$ cat src/rtl/i2c_byte_tx_pkg.sv
// Shared definitions for the single-byte I2C write master: FSM state
// encoding, counter widths and the pad-drive decode per phase/quarter.
package i2c_byte_tx_pkg;

    typedef enum logic [2:0] {
        IDLE,
        START,
        ADDR,
        ADDR_ACK,
        DATA,
        DATA_ACK,
        STOP
    } state_t;

    localparam int QW = 2;   // quarter index width (q0..q3)
    localparam int BW = 3;   // bit counter width (bit 0..7)

    // Open-drain enables {scl_oe, sda_oe} for a given phase and quarter.
    // tx_bit is the bit currently at the head of the shift register.
    function automatic logic [1:0] pad_drive(state_t st, logic [QW-1:0] q, logic tx_bit);
        logic [1:0] drive;
        drive = 2'b00;
        case (st)
            START:              drive = {1'b0, q[1]};
            ADDR, DATA:         drive = {~q[1], ~tx_bit};
            ADDR_ACK, DATA_ACK: drive = {~q[1], 1'b0};
            STOP:               drive = {~q[1], (q != 2'd3)};
            default:            drive = 2'b00;
        endcase
        return drive;
    endfunction

endpackage

$ cat src/rtl/i2c_byte_tx_tick.sv
// Quarter-period tick generator: counts 0..CLK_DIV-1 while run is high,
// parked at 0 otherwise; tick marks the last cycle of each quarter.
module i2c_tick_gen #(
    parameter int CLK_DIV = 250
) (
    input  logic clk,
    input  logic rst,
    input  logic run,
    output logic tick
);

    localparam int CW = (CLK_DIV > 1) ? $clog2(CLK_DIV) : 1;
    localparam logic [CW-1:0] LAST = CW'(CLK_DIV - 1);

    logic [CW-1:0] cnt_q, cnt_d;

    assign tick = run && (cnt_q == LAST);

    // Next count: wrap on tick, hold at zero when not running.
    always_comb begin
        cnt_d = cnt_q;
        if (!run || tick) begin
            cnt_d = '0;
        end else begin
            cnt_d = cnt_q + 1'b1;
        end
    end

    // Counter register.
    always_ff @(posedge clk or posedge rst) begin
        if (rst) begin
            cnt_q <= '0;
        end else begin
            cnt_q <= cnt_d;
        end
    end

endmodule

$ cat src/rtl/i2c_byte_tx.sv
// Write-only single-master I2C byte transmitter. Each accepted byte becomes
// START, SLAVE_ADDR+W, ACK, data, ACK, STOP on open-drain SCL/SDA enables.
// Handshake: a byte is taken on the clock edge where din_valid && din_ready;
// din_ready is high only in IDLE, so din_valid while busy is simply ignored.
module i2c_byte_tx
    import i2c_byte_tx_pkg::*;
#(
    parameter int         CLK_DIV    = 250,
    parameter logic [6:0] SLAVE_ADDR = 7'h50
) (
    input  logic       clk,
    input  logic       rst,
    input  logic [7:0] din,
    input  logic       din_valid,
    output logic       din_ready,
    output logic       busy,
    output logic       done,
    output logic       ack_err,
    output logic       scl_oe,
    output logic       sda_oe,
    input  logic       sda_i,
    output logic [2:0] state_o
);

    state_t          state_q, state_d;
    logic [QW-1:0]   q_q, q_d;
    logic [BW-1:0]   bit_q, bit_d;
    logic [7:0]      data_q, data_d;
    logic [7:0]      sh_q, sh_d;
    logic            ack_err_q, ack_err_d;
    logic            busy_q, busy_d;
    logic            done_q, done_d;
    logic            scl_q, scl_d;
    logic            sda_q, sda_d;
    logic            tick;
    logic            run;
    logic            accept;
    logic            ack_phase;

    assign run       = (state_q != IDLE);
    assign din_ready = (state_q == IDLE) && !rst;
    assign accept    = din_valid && din_ready;
    assign ack_phase = (state_q == ADDR_ACK) || (state_q == DATA_ACK);

    assign busy    = busy_q;
    assign done    = done_q;
    assign ack_err = ack_err_q;
    assign scl_oe  = scl_q;
    assign sda_oe  = sda_q;
    assign state_o = state_q;

    i2c_tick_gen #(
        .CLK_DIV (CLK_DIV)
    ) u_tick (
        .clk  (clk),
        .rst  (rst),
        .run  (run),
        .tick (tick)
    );

    // Next-state: advance one quarter per tick; phase changes at end of q3.
    always_comb begin
        state_d   = state_q;
        q_d       = q_q;
        bit_d     = bit_q;
        data_d    = data_q;
        sh_d      = sh_q;
        ack_err_d = ack_err_q;
        busy_d    = busy_q;
        done_d    = 1'b0;
        if (state_q == IDLE) begin
            if (accept) begin
                state_d   = START;
                q_d       = '0;
                bit_d     = '0;
                data_d    = din;
                sh_d      = {SLAVE_ADDR, 1'b0};
                ack_err_d = 1'b0;
                busy_d    = 1'b1;
            end
        end else if (tick) begin
            q_d = q_q + 1'b1;
            // The slave's ACK is sampled while SCL is high, at the end of q2.
            if (ack_phase && (q_q == 2'd2) && sda_i) begin
                ack_err_d = 1'b1;
            end
            if (q_q == 2'd3) begin
                case (state_q)
                    START: state_d = ADDR;
                    ADDR, DATA: begin
                        sh_d  = {sh_q[6:0], 1'b0};
                        bit_d = bit_q + 1'b1;
                        if (bit_q == 3'd7) begin
                            state_d = (state_q == ADDR) ? ADDR_ACK : DATA_ACK;
                        end
                    end
                    ADDR_ACK: begin
                        if (ack_err_q) begin
                            state_d = STOP;
                        end else begin
                            state_d = DATA;
                            sh_d    = data_q;
                        end
                    end
                    DATA_ACK: state_d = STOP;
                    STOP: begin
                        state_d = IDLE;
                        busy_d  = 1'b0;
                        done_d  = 1'b1;
                    end
                    default: state_d = IDLE;
                endcase
            end
        end
        // Pad enables are registered for the position being entered.
        {scl_d, sda_d} = pad_drive(state_d, q_d, sh_d[7]);
    end

    // FSM, datapath and registered pad outputs.
    always_ff @(posedge clk or posedge rst) begin
        if (rst) begin
            state_q   <= IDLE;
            q_q       <= '0;
            bit_q     <= '0;
            data_q    <= '0;
            sh_q      <= '0;
            ack_err_q <= 1'b0;
            busy_q    <= 1'b0;
            done_q    <= 1'b0;
            scl_q     <= 1'b0;
            sda_q     <= 1'b0;
        end else begin
            state_q   <= state_d;
            q_q       <= q_d;
            bit_q     <= bit_d;
            data_q    <= data_d;
            sh_q      <= sh_d;
            ack_err_q <= ack_err_d;
            busy_q    <= busy_d;
            done_q    <= done_d;
            scl_q     <= scl_d;
            sda_q     <= sda_d;
        end
    end

endmodule

$ cat config.mk
export PLATFORM = asap7
export DESIGN_NAME = i2c_byte_tx
export DESIGN_NICKNAME = d
export VERILOG_FILES = /design/src/rtl/i2c_byte_tx_pkg.sv /design/src/rtl/i2c_byte_tx_tick.sv /design/src/rtl/i2c_byte_tx.sv
export SDC_FILE = /design/constraint.sdc
export NUM_CORES = 1
export LEC_CHECK = 0
export BUFFER_PORTS_ARGS = -buffer_cell BUFx4_ASAP7_75t_R
export CORE_ASPECT_RATIO = 1.5
export CORE_MARGIN = 2
export CORE_UTILIZATION = 56
export CORNER = BC
export DETAILED_ROUTE_END_ITERATION = 10
export GPL_TIMING_DRIVEN = 0
export HOLD_SLACK_MARGIN = 10.0
export PLACE_DENSITY = 0.82
export SKIP_CTS_REPAIR_TIMING = 1
export SLEW_MARGIN = 30
export SYNTH_ARGS = -nofsm -noshare
export SYNTH_HDL_FRONTEND = slang
export SYNTH_SLANG_ARGS = --single-unit
$ cat constraint.sdc
# times in ps, capacitances in fF
create_clock -name clk -period 340 [get_ports clk]
set_input_delay 102 -clock clk [delete_from_list [all_inputs] [get_ports clk]]
set_output_delay 102 -clock clk [all_outputs]
set_load 2 [all_outputs]
$ cat asap7_excerpts/config.mk
# Excerpt of asap7/config.mk
# The design's config.mk overrides what is set with ?=.
export DONT_USE_CELLS          = *x1p*_ASAP7* *xp*_ASAP7*
export DONT_USE_CELLS          += SDF* ICG*
export PLACE_DENSITY ?= 0.60
export MIN_ROUTING_LAYER       ?= M2
export MIN_CLK_ROUTING_LAYER   ?= M4
export MAX_ROUTING_LAYER       ?= M7
$ cat asap7_excerpts/tech.lef
# Excerpt of asap7/lef/asap7_tech_1x_201209.lef
LAYER M2
  TYPE ROUTING ;
  DIRECTION HORIZONTAL ;
  WIDTH 0.018 ;
  PITCH 0.045 0.036 ;
END M2
LAYER M3
  TYPE ROUTING ;
  DIRECTION VERTICAL ;
  PITCH 0.036 ;
  WIDTH 0.018 ;
END M3
LAYER M4
  TYPE ROUTING ;
  DIRECTION HORIZONTAL ;
  PITCH 0.048 ;
  WIDTH 0.024 ;
END M4
LAYER M5
  TYPE ROUTING ;
  DIRECTION VERTICAL ;
  PITCH 0.048 ;
  WIDTH 0.024 ;
END M5
LAYER M6
  TYPE ROUTING ;
  DIRECTION HORIZONTAL ;
  PITCH 0.064 ;
  WIDTH 0.032 ;
END M6
LAYER M7
  TYPE ROUTING ;
  DIRECTION VERTICAL ;
  PITCH 0.064 ;
  WIDTH 0.032 ;
  TYPE ROUTING ;
  DIRECTION VERTICAL ;
END M7
# Excerpt of asap7/lef/asap7sc7p5t_28_R_1x_220121a.lef
SITE asap7sc7p5t
  CLASS CORE ;
  SIZE 0.054 BY 0.270 ;
END asap7sc7p5t
$ cat asap7_excerpts/setRC.tcl
# Excerpt of asap7/setRC.tcl
# kohm/um and fF/um, for estimates until the routed wires are extracted.
set_layer_rc -layer M2 -resistance 4.62311E-02 -capacitance 1.84542E-01
set_layer_rc -layer M3 -resistance 3.63251E-02 -capacitance 1.53955E-01
set_layer_rc -layer M4 -resistance 2.03083E-02 -capacitance 1.89434E-01
set_layer_rc -layer M5 -resistance 1.93005E-02 -capacitance 1.71593E-01
set_layer_rc -layer M6 -resistance 1.18619E-02 -capacitance 1.76146E-01
set_layer_rc -layer M7 -resistance 1.25311E-02 -capacitance 1.47030E-01
set_wire_rc -signal -resistance 3.23151E-02 -capacitance 1.73323E-01
set_wire_rc -clock -resistance 5.13971E-02 -capacitance 1.44549E-01
$ cat asap7_excerpts/cells.lib
/* Excerpt of the cell library that the flow read, with its values unchanged. Cells: for some kinds
   of gate, the type with the most total area after synthesis (run 1). Some cells of the worst setup
   path after layout (run 1) are included. Some of that path's arcs have their delay table, with
   only the index points near the path's slews and loads. Units and nominal conditions, the same in
   each file, are given once. Everything else is left out. */
/* asap7/lib/NLDM/asap7sc7p5t_INVBUF_RVT_FF_nldm_220122.lib.gz */
library (asap7sc7p5t_INVBUF_RVT_FF_nldm_211120) {
  delay_model : table_lookup;
  capacitive_load_unit (1,ff);
  leakage_power_unit : "1pW";
  time_unit : "1ps";
  voltage_unit : "1V";
  nom_temperature : 0;
  nom_voltage : 0.77;
  operating_conditions (PVT_0P77V_0C) {
    process : 1;
    temperature : 0;
    voltage : 0.77;
  }
  lu_table_template (delay_template_7x7_x1) {
    variable_1 : input_net_transition;
    variable_2 : total_output_net_capacitance;
  }
  cell (BUFx4_ASAP7_75t_R) {
    area : 0.10206;
    pin (Y) {
      direction : output;
      function : "A";
      timing () {
        related_pin : "A";
        timing_sense : positive_unate;
        timing_type : combinational;
        cell_rise (delay_template_7x7_x1) {
          index_1 ("5, 10");
          index_2 ("2.88, 5.76");
          values ( \
            "17.9418, 20.6091", \
            "19.4929, 22.2241" \
          );
        }
        cell_fall (delay_template_7x7_x1) {
          index_1 ("5, 10");
          index_2 ("2.88, 5.76");
          values ( \
            "18.9473, 21.5124", \
            "20.4529, 23.065" \
          );
        }
      }
    }
    pin (A) {
      direction : input;
      capacitance : 0.581966;
      rise_capacitance : 0.581966;
      fall_capacitance : 0.581489;
    }
  }
  cell (INVx1_ASAP7_75t_R) {
    area : 0.04374;
    pin (Y) {
      direction : output;
      function : "!A";
      timing () {
        related_pin : "A";
        timing_sense : negative_unate;
        timing_type : combinational;
        cell_fall (delay_template_7x7_x1) {
          index_1 ("5, 10");
          index_2 ("11.52, 23.04, 46.08");
          values ( \
            "29.7051, 56.2699, 109.458", \
            "31.2557, 57.8164, 110.967" \
          );
        }
      }
    }
    pin (A) {
      direction : input;
      capacitance : 0.683716;
      rise_capacitance : 0.683678;
      fall_capacitance : 0.683716;
    }
  }
}
/* asap7/lib/NLDM/asap7sc7p5t_OA_RVT_FF_nldm_211120.lib.gz */
library (asap7sc7p5t_OA_RVT_FF_nldm_211120) {
  cell (OA21x2_ASAP7_75t_R) {
    area : 0.10206;
    leakage_power () {
      value : 118.393;
    }
    pin (Y) {
      direction : output;
      function : "(A1 * B) + (A2 * B)";
    }
    pin (A1) {
      direction : input;
      capacitance : 0.618357;
      rise_capacitance : 0.61012;
      fall_capacitance : 0.618357;
    }
    pin (A2) {
      direction : input;
      capacitance : 0.64849;
      rise_capacitance : 0.64849;
      fall_capacitance : 0.648421;
    }
    pin (B) {
      direction : input;
      capacitance : 0.636321;
      rise_capacitance : 0.636321;
      fall_capacitance : 0.629252;
    }
  }
}
/* asap7/lib/NLDM/asap7sc7p5t_SIMPLE_RVT_FF_nldm_211120.lib.gz */
library (asap7sc7p5t_SIMPLE_RVT_FF_nldm_250407) {
  lu_table_template (delay_template_7x7) {
    variable_1 : input_net_transition;
    variable_2 : total_output_net_capacitance;
  }
  cell (AND2x2_ASAP7_75t_R) {
    area : 0.08748;
    pin (Y) {
      direction : output;
      function : "(A * B)";
      timing () {
        related_pin : "A";
        timing_sense : positive_unate;
        timing_type : combinational;
        cell_fall (delay_template_7x7) {
          index_1 ("40, 80");
          index_2 ("1.44, 2.88");
          values ( \
            "25.0816, 27.4386", \
            "32.54, 35.0937" \
          );
        }
      }
    }
    pin (A) {
      direction : input;
      capacitance : 0.565527;
      rise_capacitance : 0.565527;
      fall_capacitance : 0.554236;
    }
    pin (B) {
      direction : input;
      capacitance : 0.577011;
      rise_capacitance : 0.576139;
      fall_capacitance : 0.577011;
    }
  }
  cell (NAND2x1_ASAP7_75t_R) {
    area : 0.08748;
    cell_leakage_power : 73.0228;
    leakage_power () {
      value : 73.0228;
    }
    pin (Y) {
      direction : output;
      function : "(!A) + (!B)";
    }
    pin (A) {
      direction : input;
      capacitance : 1.07898;
      rise_capacitance : 1.07898;
      fall_capacitance : 1.04531;
    }
    pin (B) {
      direction : input;
      capacitance : 1.08055;
      rise_capacitance : 1.07894;
      fall_capacitance : 1.08055;
    }
  }
}
/* asap7/lib/NLDM/asap7sc7p5t_SEQ_RVT_FF_nldm_220123.lib */
library (asap7sc7p5t_SEQ_RVT_FF_nldm_220123) {
  cell (DFFASRHQNx1_ASAP7_75t_R) {
    area : 0.37908;
    leakage_power () {
      value : 190.671;
    }
    pin (QN) {
      direction : output;
      function : "IQN";
    }
    pin (CLK) {
      direction : input;
      capacitance : 0.503152;
      rise_capacitance : 0.503152;
      fall_capacitance : 0.502958;
    }
    pin (D) {
      direction : input;
      capacitance : 0.623429;
      rise_capacitance : 0.623429;
      fall_capacitance : 0.620511;
    }
    pin (RESETN) {
      direction : input;
      capacitance : 0.802909;
      rise_capacitance : 0.802909;
      fall_capacitance : 0.800303;
    }
    pin (SETN) {
      direction : input;
      capacitance : 1.16446;
      rise_capacitance : 1.16211;
      fall_capacitance : 1.16446;
    }
    ff (IQN,IQNN) {
      clear : "!SETN";
      clocked_on : "CLK";
      next_state : "!D";
      preset : "!RESETN";
    }
  }
}
### Yosys cells after proc, flatten, opt, wreduce, memory -nomap -nowiden

Cells that the tools add are included.

| operators by class | value |
|---|---|
| add/sub/neg operators | 3 |
| equal/unequal tests | 19 |
| mux-type cells | 37 |
| bitwise gates (word level) | 2 |
| reductions and logical operators | 25 |

Operators by type and width:

| operator | number |
|---|---|
| 8-bit 2-to-1 mux | 6 |
| 3-bit 2-to-1 mux | 11 |
| 3-bit == test, second input constant | 7 |
| 8-bit one-hot mux with 2 select lines | 1 |
| 1-bit 2-to-1 mux | 13 |
| 3-bit by 2-bit == test with 1-bit output, second input constant | 4 |
| 3-bit one-hot mux with 4 select lines | 1 |
| 2-bit nonzero test | 5 |
| 8-bit by 1-bit adder with 8-bit output, second input constant | 1 |
| 8-bit == test, second input constant | 1 |
| 2-bit 2-to-1 mux | 4 |
| 2-bit one-hot mux with 4 select lines | 1 |
| 4-bit AND reduction | 2 |
| 3-bit by 1-bit == test with 1-bit output, second input constant | 2 |
| 3-bit nonzero test | 2 |
| 2-bit OR reduction | 3 |
| 1-bit logical AND | 5 |
| 5-bit AND reduction | 1 |
| 2-bit == test, second input constant | 2 |
| 2-bit inequality test, second input constant | 2 |
| 3-bit by 1-bit adder with 3-bit output, second input constant | 1 |
| 3-bit logical NOT | 1 |
| 3-bit by 2-bit inequality test with 1-bit output, second input constant | 1 |
| 3-bit AND reduction | 1 |
| other kinds (5) | 8 |

| storage, ports and cells | value |
|---|---|
| flip-flop bits (word level) | 37 |
| input bits | 12 |
| output and inout port bits | 9 |

### Longest topological paths before layout

Gate-level depths: netlist (run 1).

| logic depth | value |
|---|---|
| depth in word-level cells | 10 |
| mapped depth | 8 |
| gate-level depth less buffers | 7 |

### Cells and area by module

From an unflattened synthesis (run 1), not the netlist that was laid out.

| second synthesis, totals | value |
|---|---|
| cells, all modules | 190 |
| area, all modules | 29.714 um^2 |

By module, submodules not included:

| module | instances | cells each | area an instance (um^2) | sequential area each (um^2) |
|---|---|---|---|---|
| i2c_byte_tx | 1 | 149 | 23.357 | 10.993 |
| i2c_tick_gen | 1 | 41 | 6.357 | 3.033 |

### Least setup slack after synthesis (run 1)

No wires, ideal clock.

| timing path | value |
|---|---|
| kind | input port to output port |
| start point | input port rst |
| end point | output port din_ready |
| data arrival time | 217.9 ps |
| required time | 238.0 ps |
| setup slack | 20.1 ps |
| stages on the path | 2 |
| path buffers | 0 |
| path through | INVx1 > AND2x2 |

| between the ends | value |
|---|---|
| longest elaborated chain between the ends | 2 |

Ends and longest elaborated chain:

| what | line | text |
|---|---|---|
| start, declared | i2c_byte_tx.sv:12 | `input logic rst,` |
| 1-bit logical NOT (no line) | - |  |
| 1-bit logical AND | i2c_byte_tx.sv:41 | `assign din_ready = (state_q == IDLE) && !rst;` |
| end, declared | i2c_byte_tx.sv:15 | `output logic din_ready,` |

No other way between the ends.

### Worst setup path in the final report (run 1)

Same ends and word-level chain as after synthesis.

### The excerpt's cells in the synthesized netlist (run 1)

Instances and area:

| cell | number | area (um^2) |
|---|---|---|
| DFFASRHQNx1 | 37 | 14.026 |
| OA21x2 | 21 | 2.143 |
| NAND2x1 | 18 | 1.575 |
| AND2x2 | 9 | 0.787 |
| INVx1 | 14 | 0.612 |
| types not in the excerpt (24) | 95 | 9.667 |
| total | 194 | 28.810 |

### Slew, load and delay along the final worst setup path (run 1)

With extracted wires. A load is pins plus wire; the timer also models wire resistance, so a delay can differ from the table's value at that load.

| launch | value |
|---|---|
| kind | input port to output port |
| input arrival | 102.0 ps |

Arc by arc:

| cell | timing arc | transitions | input wire delay (ps) | input slew (ps) | fanout | load capacitance (fF) | arc delay (ps) |
|---|---|---|---|---|---|---|---|
| BUFx4 | A to Y | rise to rise | 0.1 | 0.2 | 2 | 1.48 | 15.2 |
| INVx1 | A to Y | rise to fall | 0.1 | 7.7 | 12 | 11.74 | 30.2 |
| AND2x2 | A to Y | fall to fall | 0.5 | 63.3 | 1 | 0.59 | 28.0 |
| BUFx4 | A to Y | fall to fall | 0.0 | 7.2 | 1 | 2.20 | 18.9 |

| at the end point | value |
|---|---|
| data arrival time | 195.2 ps |
| required time | 238.0 ps |
| setup slack | 42.8 ps |

==> implementation parameters, run 1 <==
Parameter                              Value

Status
  Result of the run    complete, no violations

Global route
  Global-route usage over all layers    0.0517
  Overflow left after global routing    0
  Pin count of the biggest net entering global routing    17
  Wire length of the first global-routing pass    870 um
  Number of global-route vias before repair    a little under 2,000

Critical path
  Data required time at the worst endpoint    about 240 ps
  Top Family by Delay on Critical Path    buffers and inverters
  Crit path launch type    input pin
  WP data arrival    195 ps
  Worst setup EP type    primary output
  Critical-path top delay cell    INVx1_ASAP7_75t_R
  Buffers and inverters on the worst path    3
  Longest individual stage delay on the worst path    just over 30 ps
  Sequence of cells on the critical path    BUFx4 -> INVx1 -> AND2x2 -> BUFx4
  Most frequent cell on the critical path    BUFx4_ASAP7_75t_R
  Path type of the worst setup path    in2out
  Maximum fanout encountered on the critical timing path    12

CTS
  Max Buffers Root-to-Sink    2
  Clock Latency Late Sink    just under 40 ps
  Root Buffer Master    BUFx2_ASAP7_75t_R
  Clock sinks    37
  CTS tree    built
  Clock-pin slew on the worst setup and hold paths    23 ps
  # H-tree levels    2
  Number of buffers added by the clock tree synthesis step    5

Die
  Starting density of the core    0.596
  Die extent in x    about 9.9 um
  Area of the placeable core    between 40 and 50 sq um
  I/O Pins    21
  Standard-cell row count    31
  Die Y-Extent    between 10 and 15 um
  Die footprint    126 sq um

Cells and area
  Top library cells by usage in the layout, fill and taps aside    DFFASRHQNx1_ASAP7_75t_R (37), TIEHIx1_ASAP7_75t_R (37), OA21x2_ASAP7_75t_R (21)
  Number of fillers in the final layout    about 290
  Area growth from synthesis to final layout    22.1%
  Share of cells above drive strength 1    0.331
  Number of diodes    0
  Total number of nets in the final design    271

Synthesis
  Post-Syn Instances    around 190
  Count of warnings emitted by yosys    1
  Fraction of registers with async set or reset after synthesis    1.00
  Area share of the leading cell type in the synthesized netlist    0.487
  Area contributors post-synth    DFFASRHQNx1_ASAP7_75t_R (49%), OA21x2_ASAP7_75t_R (7.4%), NAND2x1_ASAP7_75t_R (5.5%), OR3x1_ASAP7_75t_R (4.3%), AND3x1_ASAP7_75t_R (3.6%)
  Cell accounting for the most synthesized area    DFFASRHQNx1_ASAP7_75t_R
  Count of unique library cells instantiated by Yosys    29
  Area of the mapped netlist    about 29 sq um
  Mean post-synth cell area    0.149 sq um
  Share of the yosys chip area belonging to registers    0.487
  Number of synthesized register bits    37
  Most common flop cell mapped by yosys    DFFASRHQNx1_ASAP7_75t_R

Routing
  Number of DRC violations after detailed-routing iteration 0    34
  Overall via count from detail_route    slightly below 2,000
  Final WL    507 um
  Avg WL per Cell    1.57 um
  Ratio of routed vias to standard cells    6.16
  DRC violation count after routing    0
  Antenna-violating nets left    0
  1st-pass router iterations    3

Power
  Highest ir drop seen on vdd    roughly 0.0036 V
  Total Power    221 uW
  Leakage power total    0.0202 uW
  Ratio of total power to cell area    6270 nW/um^2

STA
  Setup-violating endpoint count in the final report    0
  Max-slew violation total from the final report    0
  Maximum clock frequency    3.36 GHz
  Actual transition at the worst max-transition pin    75.0 ps
  Clock Skews    3.77 ps
  RSZ-0062 raised after global routing    no
  Period utilization    0.874
  Final Hold Slack    38.2 ps
  Number of hold-slack violations in the final timing report    0
  Slew Limit Headroom    0.766
  Period minus WS final    297 ps

Hold path
  Class of the worst hold path    reg2reg

Flow run
  Number of violations of the max-capacitance limit    0

Placement
  Count of input and output buffers    20
  Placer Congestion    0.504
  Half-perimeter wire length after placement    395 um
## worst reg2reg max path, stage delays in order (launching register included)
cell                     delay, ps
DFFASRHQNx1_ASAP7_75t_R         57
OR4x1_ASAP7_75t_R               37
OR5x1_ASAP7_75t_R               39
BUFx6f_ASAP7_75t_R              19
OR5x2_ASAP7_75t_R               49
OA211x2_ASAP7_75t_R             29
AOI21x1_ASAP7_75t_R             10
## stage by stage
step | cell area, sq um | setup WS, ps | instances | utilization | TNS, ps
after floorplan | 30.4 | 20.1 | 230 | - | 0
after global placement | 34.2 | -32.1 | 312 | 0.708 | -32.1
after detailed placement | 34.6 | 42.4 | 314 | 0.715 | 0
after CTS | 35.2 | 42.2 | 322 | 0.727 | 0
after global routing | 35.2 | 37.7 | 322 | 0.727 | 0
final | 35.2 | 42.8 | 322 | 0.727 | 0
## logic make-up (layout without fill, tap and decap cells)
group	after synthesis	after routing	synth area share
AO/OA/AOI/OAI	57	57	0.218
other	1	37	0.00152
XOR/XNOR	4	4	0.0223
AND/OR/NAND/NOR	71	71	0.224
flip-flops	37	37	0.487
buffers and inverters	24	54	0.0476
## registers in the layout, summed over array words and instances (netlist names)
signal / flops
done: 1
sh_q: 8
ack_err: 1
state_o: 3
u_tick.cnt_q: 8
busy: 1
sda_oe: 1
scl_oe: 1
data_q: 8
q_q: 2
bit_q: 3
## worst paths after layout
check / end / cells after the start / slack [ps] / start
min in group asynchronous: u_tick.cnt_q[2] / 2 / 84 / rst
setup / recovery: din_ready / 4 / 43 / rst
hold / removal: sh_q[0] / 1 / 38 / sh_q[0]
hold reg to reg: sh_q[0] / 1 / 38 / sh_q[0]
max in group asynchronous: data_q[5] / 4 / 185 / rst
setup reg to reg: sh_q[1] / 6 / 88 / u_tick.cnt_q[5]
## Yosys cell counts, drive strengths merged (7+ instances only)
library cell,n
DFFASRHQN,37
OA21,21
NAND2,18
INV,17
OR3,14
AND3,12
AO21,10
AND2,9
OA211,8
AOI21,7
BUF,7
NOR2,7
## cell type report
cell class	count	area (sq um)	share of cell area
buffer	7	0.583	0.0166
inverter	17	0.787	0.0224
tie	37	1.62	0.0460
multi-input combinational	132	13.4	0.380
tap	62	1.81	0.0514
timing repair buffer	22	2.39	0.0680
clock buffer	8	0.583	0.0166
sequential	37	14.0	0.399
## power breakdown
part	leakage (uW)	internal, uW	total [uW]	switching [uW]
clock	0.000348	31.0	82.5	51.5
sequential	0.00436	121	122	1.06
combinational	0.0155	7.25	16.3	9.06
total	0.0202	159	221	61.6
## layer usage
layer / up-vias / routed length, um / track usage
M1: 770 / - / -
M7: - / 0 / 0
M5: 0 / 10 / 0.0138
M2: 1115 / 175 / 0.103
M4: 13 / 38 / 0.0175
M6: 0 / 0 / 0
M3: 85 / 282 / 0.115
No activity file was read; power rests on OpenSTA's default activity.
==> run 2: changes to the inputs <==
--- a/config.mk
+++ b/config.mk
@@ -5,6 +5,7 @@
 export SDC_FILE = /design/constraint.sdc
 export NUM_CORES = 1
 export LEC_CHECK = 0
+export ABC_AREA = 1
 export BUFFER_PORTS_ARGS = -buffer_cell BUFx4_ASAP7_75t_R
 export CORE_ASPECT_RATIO = 1.5
 export CORE_MARGIN = 2
@@ -13,7 +14,7 @@
 export DETAILED_ROUTE_END_ITERATION = 10
 export GPL_TIMING_DRIVEN = 0
 export HOLD_SLACK_MARGIN = 10.0
-export PLACE_DENSITY = 0.82
+export PLACE_DENSITY = 0.81
 export SKIP_CTS_REPAIR_TIMING = 1
 export SLEW_MARGIN = 30
 export SYNTH_ARGS = -nofsm -noshare
==> constraint.sdc (replaced) <==
# times in ps, capacitances in fF
create_clock -name clk -period 355 [get_ports clk]
set_input_delay 106.5 -clock clk [delete_from_list [all_inputs] [get_ports clk]]
set_output_delay 106.5 -clock clk [all_outputs]
set_load 2 [all_outputs]
==> implementation parameters, run 2 <==
Parameter                              Value

STA
  RSZ-0062 raised after global routing    no
  Period utilization    0.785
  Setup-violating endpoint count in the final report    0 (unchanged)
  Actual transition at the worst max-transition pin    72.1 ps (-2.88 ps)
  Maximum clock frequency    around 3.6 GHz
  Number of hold-slack violations in the final timing report    0 (unchanged)
  Setup_tns    0 ps (unchanged)
  Clock Skews    3.21 ps (-0.565 ps)
  Slew Limit Headroom    0.775 (+0.00901)
  Period minus WS final    approximately 280 ps
  Max-slew violation total from the final report    0 (unchanged)
  Final Hold Slack    38.1 ps (-0.183 ps)

Routing
  Final WL    548 um (+8.1%)
  1st-pass router iterations    4 (+1)
  Highest metal layer used by the detailed router    M5
  DRC violation count after routing    0 (unchanged)
  Number of DRC violations after detailed-routing iteration 0    41 (+21%)
  Antenna-violating nets left    0 (unchanged)
  Avg WL per Cell    1.51 um (-4.4%)
  Overall via count from detail_route    2,095 (+5.6%)
  Total length of routed M4 wires    33 um (-13%)
  Ratio of routed vias to standard cells    5.76 (-6.5%)
  Routed M2 length    205 um (+17%)
  Detailed-routed wire length on M3    294 um (+4.3%)

Synthesis
  Most common flop cell mapped by yosys    DFFASRHQNx1_ASAP7_75t_R
  Count of warnings emitted by yosys    1 (unchanged)
  Top-count cell post-synth    NOR2x1_ASAP7_75t_R
  Count of unique library cells instantiated by Yosys    29 (unchanged)
  Mean post-synth cell area    0.138 sq um (-6.9%)
  Post-Syn Instances    232 (+20%)
  Area of the mapped netlist    32.1 sq um (+11%)
  Leading post-synthesis cells by instance count    NOR2x1_ASAP7_75t_R (43), DFFASRHQNx1_ASAP7_75t_R (37), INVx1_ASAP7_75t_R (32)
  Cell accounting for the most synthesized area    DFFASRHQNx1_ASAP7_75t_R
  Fraction of registers with async set or reset after synthesis    1.00 (unchanged)
  Area contributors post-synth    DFFASRHQNx1_ASAP7_75t_R (44%), NOR2x1_ASAP7_75t_R (12%), NAND2x1_ASAP7_75t_R (8.5%), INVx1_ASAP7_75t_R (4.4%), AOI21x1_ASAP7_75t_R (3.6%)
  Area share of the leading cell type in the synthesized netlist    0.437 (-0.0494)
  Number of synthesized register bits    37 (unchanged)
  Share of the yosys chip area belonging to registers    0.437 (-0.0494)

CTS
  Clock-pin slew on the worst setup and hold paths    25 ps (+2 ps)
  # H-tree levels    2 (unchanged)
  Max Buffers Root-to-Sink    2 (unchanged)
  CTS tree    built
  Root Buffer Master    BUFx2_ASAP7_75t_R
  Clock sinks    37 (unchanged)
  Number of buffers added by the clock tree synthesis step    5 (unchanged)
  Clock Latency Late Sink    39 ps (about the same)

Cells and area
  Top library cells by usage in the layout, fill and taps aside    NOR2x1_ASAP7_75t_R (43), DFFASRHQNx1_ASAP7_75t_R (37), TIEHIx1_ASAP7_75t_R (37)
  Final instance area    38.7 sq um (+10%)
  Number of diodes    0 (unchanged)
  Area growth from synthesis to final layout    20.6%
  Registers with the most flip-flops    data_q: 8 flops, sh_q: 8 flops, u_tick.cnt_q: 8 flops
  Total number of nets in the final design    310 (+14%)
  Share of cells above drive strength 1    0.205 (-0.126)
  Final core utilization    0.711 (-0.0160)
  Most common cell after layout, fill and taps aside    NOR2x1_ASAP7_75t_R

Critical path
  Worst setup EP type    primary output
  Sequence of cells on the critical path    BUFx6f -> NAND3x2 -> NOR2x2 -> BUFx4
  Path type of the worst setup path    reg2out
  Data required time at the worst endpoint    249 ps (+11 ps)
  WP data arrival    172 ps (-23 ps)
  Maximum fanout encountered on the critical timing path    6 (-6)
  Critical-path top delay cell    DFFASRHQNx1_ASAP7_75t_R
  Crit path launch type    flop
  Buffers and inverters on the worst path    2 (-1)
  Top Family by Delay on Critical Path    flip-flops
  Longest individual stage delay on the worst path    46 ps (+16 ps)

Flow run
  Number of violations of the max-capacitance limit    0 (unchanged)

Hold path
  Class of the worst hold path    reg2reg

Global route
  Wire length of the first global-routing pass    904 um (+3.9%)
  Pin count of the biggest net entering global routing    13 (-4)
  Overflow left after global routing    0 (unchanged)
  Global-route usage over all layers    0.0518 (+0.000147)
  Number of global-route vias before repair    2,042 (+4.8%)

Power
  Leakage power total    0.0216 uW (+7.0%)
  Ratio of total power to cell area    5840 nW/um^2 (-6.9%)
  Highest ir drop seen on vdd    0.00119 V (-67%)

Die
  I/O Pins    21 (unchanged)
  Standard-cell row count    33 (+6.5%)
  Area of the placeable core    54.4 sq um (+12%)
  Die footprint    135 sq um (+7.2%)
  Die Y-Extent    13.3 um (+3.8%)
  Die extent in x    10.2 um (+3.3%)
  Starting density of the core    0.590 (-0.00602)

Placement
  Count of input and output buffers    20 (unchanged)
  Area of placed instances    38.0 sq um (+10%)
  Half-perimeter wire length after placement    442 um (+12%)
  Placer Congestion    0.546 (+8.2%)

Status
  Result of the run    complete, no violations
## run 2: cell count changes after synthesis, moves of 4 or more
| cell | delta |
|---|---|
| AND3x1_ASAP7_75t_R | -4 |
| OAI22x1_ASAP7_75t_R | +4 |
| OA22x2_ASAP7_75t_R | +5 |
| OA211x2_ASAP7_75t_R | -8 |
| OAI21x1_ASAP7_75t_R | +8 |
| NAND2x1_ASAP7_75t_R | +13 |
| NOR2x1_ASAP7_75t_R | +36 |
| OR3x1_ASAP7_75t_R | -14 |
| INVx1_ASAP7_75t_R | +18 |
| OA21x2_ASAP7_75t_R | -18 |
## run 2: report_power, final
| part | switching (uW) | leakage [uW] | internal, uW |
|---|---|---|---|
| registers | 1.83 | 0.00439 | 119 |
| clock network | 52.2 | 0.000435 | 33.5 |
| logic | 11.1 | 0.0168 | 8.28 |
| total | 65.2 | 0.0216 | 161 |
## run 2: cell families (layout without fill, tap and decap cells)
kind of cell	count (synthesis)	after routing	share of synthesized area
simple gates	103	103	0.307
xor+xnor	2	2	0.0100
compound gates	47	47	0.173
other cells	1	37	0.00136
buf+inv	42	72	0.0719
flops	37	37	0.437
## run 2: layer usage
| layer | GRT usage | vias to the layer above |
|---|---|---|
| M5 | 0.0168 | 0 |
| M7 | 0 | - |
| M3 | 0.114 | 80 |
| M6 | 0 | 0 |
| M4 | 0.0166 | 19 |
| M2 | 0.103 | 1166 |
| M1 | - | 830 |
## run 2: layout make-up
cell class                 count  area, sq um
buffer                         6        0.627
clock buffer                   6        0.539
clock inverter                 1       0.0875
fill                         310         15.7
inverter                      36         1.68
multi-input combinational    152         15.7
sequential                    37         14.0
tap                           66         1.92
tie                           37         1.62
timing repair buffer          23         2.48
## run 2: path summary, 6_finish.rpt
check / from / endpoint / slack [ps] / depth (start not counted)
max reg2reg: u_tick.cnt_q[2] / sda_oe / 124 / 9
max: state_o[2] / din_ready / 76 / 4
min in group asynchronous: rst / u_tick.cnt_q[5] / 85 / 2
min reg2reg: sh_q[2] / sh_q[2] / 38 / 1
min: sh_q[2] / sh_q[2] / 38 / 1
max in group asynchronous: rst / sh_q[1] / 206 / 4
## run 2: per-stage QoR
stage                     setup slack, ps  power (uW)  cells
after floorplan                       131         136    268
after global placement               87.3         142    354
after detailed placement             87.2         144    357
after CTS                            76.6         227    364
after global routing                 68.8         233    364
final                                76.5         226    364
==> run 3: changes to the inputs <==
--- a/config.mk
+++ b/config.mk
@@ -5,11 +5,11 @@
 export SDC_FILE = /design/constraint.sdc
 export NUM_CORES = 1
 export LEC_CHECK = 0
-export ABC_AREA = 1
+export ABC_AREA = 0
 export BUFFER_PORTS_ARGS = -buffer_cell BUFx4_ASAP7_75t_R
 export CORE_ASPECT_RATIO = 1.5
 export CORE_MARGIN = 2
-export CORE_UTILIZATION = 56
+export CORE_UTILIZATION = 53
 export CORNER = BC
 export DETAILED_ROUTE_END_ITERATION = 10
 export GPL_TIMING_DRIVEN = 0
==> constraint.sdc (replaced) <==
# times in ps, capacitances in fF
create_clock -name clk -period 240 [get_ports clk]
set_input_delay 72 -clock clk [delete_from_list [all_inputs] [get_ports clk]]
set_output_delay 72 -clock clk [all_outputs]
set_load 2 [all_outputs]
==> implementation parameters, run 3 (same netlist as run 1, synthesis figures left out) <==
Parameter                              Value

CTS
  # H-tree levels    2 (unchanged)
  Max Buffers Root-to-Sink    2 (unchanged)
  Clock-pin slew on the worst setup and hold paths    25 ps (about the same)
  Clock sinks    37 (unchanged)
  Root Buffer Master    BUFx2_ASAP7_75t_R
  CTS tree    built
  Clock Latency Late Sink    39 ps (about the same)
  Number of buffers added by the clock tree synthesis step    5 (unchanged)

Routing
  Overall via count from detail_route    1,994 (-4.8%)
  Antenna-violating nets left    0 (unchanged)
  DRC violation count after routing    0 (unchanged)
  1st-pass router iterations    3 (-1)
  Routed M2 length    180 um (-12%)
  Ratio of routed vias to standard cells    5.95 (+3.4%)
  Avg WL per Cell    1.50 um (-0.27%)
  Final WL    503 um (-8.2%)
  Total length of routed M4 wires    37 um (+12%)
  Number of DRC violations after detailed-routing iteration 0    19 (-54%)
  Detailed-routed wire length on M3    271 um (-7.8%)

STA
  Period minus WS final    approximately 240 ps
  Period utilization    0.993
  Actual transition at the worst max-transition pin    72.5 ps (+0.400 ps)
  Setup-violating endpoint count in the final report    0 (unchanged)
  Clock Skews    3.52 ps (+0.310 ps)
  Max-slew violation total from the final report    0 (unchanged)
  RSZ-0062 raised after global routing    yes
  Number of hold-slack violations in the final timing report    0 (unchanged)
  Final Hold Slack    37.1 ps (-1.01 ps)
  Maximum clock frequency    approximately 4.2 GHz
  Slew Limit Headroom    0.773 (-0.00125)

Flow run
  Number of violations of the max-capacitance limit    0 (unchanged)

Critical path
  Sequence of cells on the critical path    OR4x1 -> OR5x1 -> BUFx6f -> OR5x2 -> OA211x2 -> AOI21x1
  Longest individual stage delay on the worst path    53 ps (+7 ps)
  Top Family by Delay on Critical Path    simple AND/OR/NAND/NOR gates
  Worst R2R Start    u_tick.cnt_q[5]
  WP data arrival    263 ps (+91 ps)
  Critical-path top delay cell    DFFASRHQNx1_ASAP7_75t_R
  Reg2Reg Depth    6 (-3)
  Maximum fanout encountered on the critical timing path    8 (+2)
  CP Depth    6 (+2)
  R2R setup slack    2 ps (-123 ps)
  Worst setup EP type    flop
  Reg-to-reg critical path endpoint    sh_q[4]
  Crit path launch type    flop
  Buffers and inverters on the worst path    1 (-1)
  Data required time at the worst endpoint    264 ps (+16 ps)
  Path type of the worst setup path    reg2reg

Placement
  Half-perimeter wire length after placement    379 um (-14%)
  Number of placed cells counting well taps    314 (-12%)
  Count of input and output buffers    20 (unchanged)
  Area of placed instances    34.3 sq um (-9.8%)
  Placer Congestion    0.515 (-5.6%)

Hold path
  Hold path start    data_q[0]
  Class of the worst hold path    reg2reg
  Worst Hold Path EP    sh_q[0]
  Depth of the worst hold-timing path    1 (unchanged)

Power
  Ratio of total power to cell area    9750 nW/um^2 (+67%)
  Leakage power total    0.0226 uW (+4.4%)
  Highest ir drop seen on vdd    0.00373 V (+210%)

Global route
  Pin count of the biggest net entering global routing    40 (+27)
  Wire length of the first global-routing pass    829 um (-8.3%)
  Number of global-route vias before repair    1,813 (-11%)
  Global-route usage over all layers    0.0489 (-0.00295)
  Overflow left after global routing    0 (unchanged)

Die
  Die extent in x    10.0 um (-1.6%)
  Area of the placeable core    51.3 sq um (-5.6%)
  I/O Pins    21 (unchanged)
  Standard-cell row count    32 (-3.0%)
  Die Y-Extent    13.0 um (-1.8%)
  Starting density of the core    0.561 (-0.0283)
  Die footprint    131 sq um (-3.3%)

Cells and area
  Total number of nets in the final design    282 (-9.0%)
  Share of cells above drive strength 1    0.365 (+0.161)
  Number of diodes    0 (unchanged)
  Area occupied by multi-input gates    13.5 sq um (-14%)
  Final instance area    36.7 sq um (-5.2%)
  Cell Count, Final, Fillers Out    335 (-8.0%)
  Register cell area after layout    14.0 sq um (unchanged)
  Final core utilization    0.714 (+0.00302)
  Registers with the most flip-flops    data_q: 8 flops, sh_q: 8 flops, u_tick.cnt_q: 8 flops
  Number of fillers in the final layout    283 (-8.7%)
  Area growth from synthesis to final layout    27.2%
  Top library cells by usage in the layout, fill and taps aside    DFFASRHQNx1_ASAP7_75t_R (37), TIEHIx1_ASAP7_75t_R (37), OA21x2_ASAP7_75t_R (21)

Status
  Result of the run    complete, no violations
[run 3: per-stage QoR]
| stage | total power [uW] | setup slack, ps | TNS [ps] |
|---|---|---|---|
| after floorplan | 191 | 6.32 | 0 |
| after global placement | 199 | -19.4 | -85.4 |
| after detailed placement | 199 | -19.1 | -79.8 |
| after CTS | 360 | -19.2 | -88.2 |
| after global routing | 369 | -2.79 | -10.6 |
| final | 357 | 1.64 | 0 |
[run 3: worst register-to-register path: cells and delay by family (launching register included)]
kind,cells,stage delay [ps]
AO/OA/AOI/OAI,2,37
buffers and inverters,1,18
flip-flops,1,53
AND/OR/NAND/NOR,3,116
[run 3: area by class of cell]
type,count,area share
repair buffers,33,0.0867
flip-flops and latches,37,0.383
tie cells,37,0.0442
well taps,64,0.0509
inverters,17,0.0227
multi-input cells,132,0.368
plain buffers,7,0.0203
clock buffers,8,0.0247
[run 3: worst max-delay path by stage]
stage | slack (ps) | to | startpoint
3_5_place_dp | -19 | din_ready | rst
2_1_floorplan | 6 | sh_q[1] | u_tick.cnt_q[5]
4_1_cts | -19 | din_ready | rst
3_3_place_gp | -19 | din_ready | rst
6_report | 2 | sh_q[4] | u_tick.cnt_q[5]
5_1_grt | -3 | sh_q[3] | u_tick.cnt_q[5]
[run 3: power by group]
part	internal (uW)	switching, uW
logic	8.41	12.7
clock network	89.3	74.3
registers	171	1.43
[run 3: metal layers]
layer	vias up	global-route usage	share of wire
M5	0	0.0172	0.028
M7	-	0	0
M2	1102	0.0974	0.36
M6	0	0	0
M4	15	0.0179	0.074
M1	792	-	-
M3	85	0.105	0.54
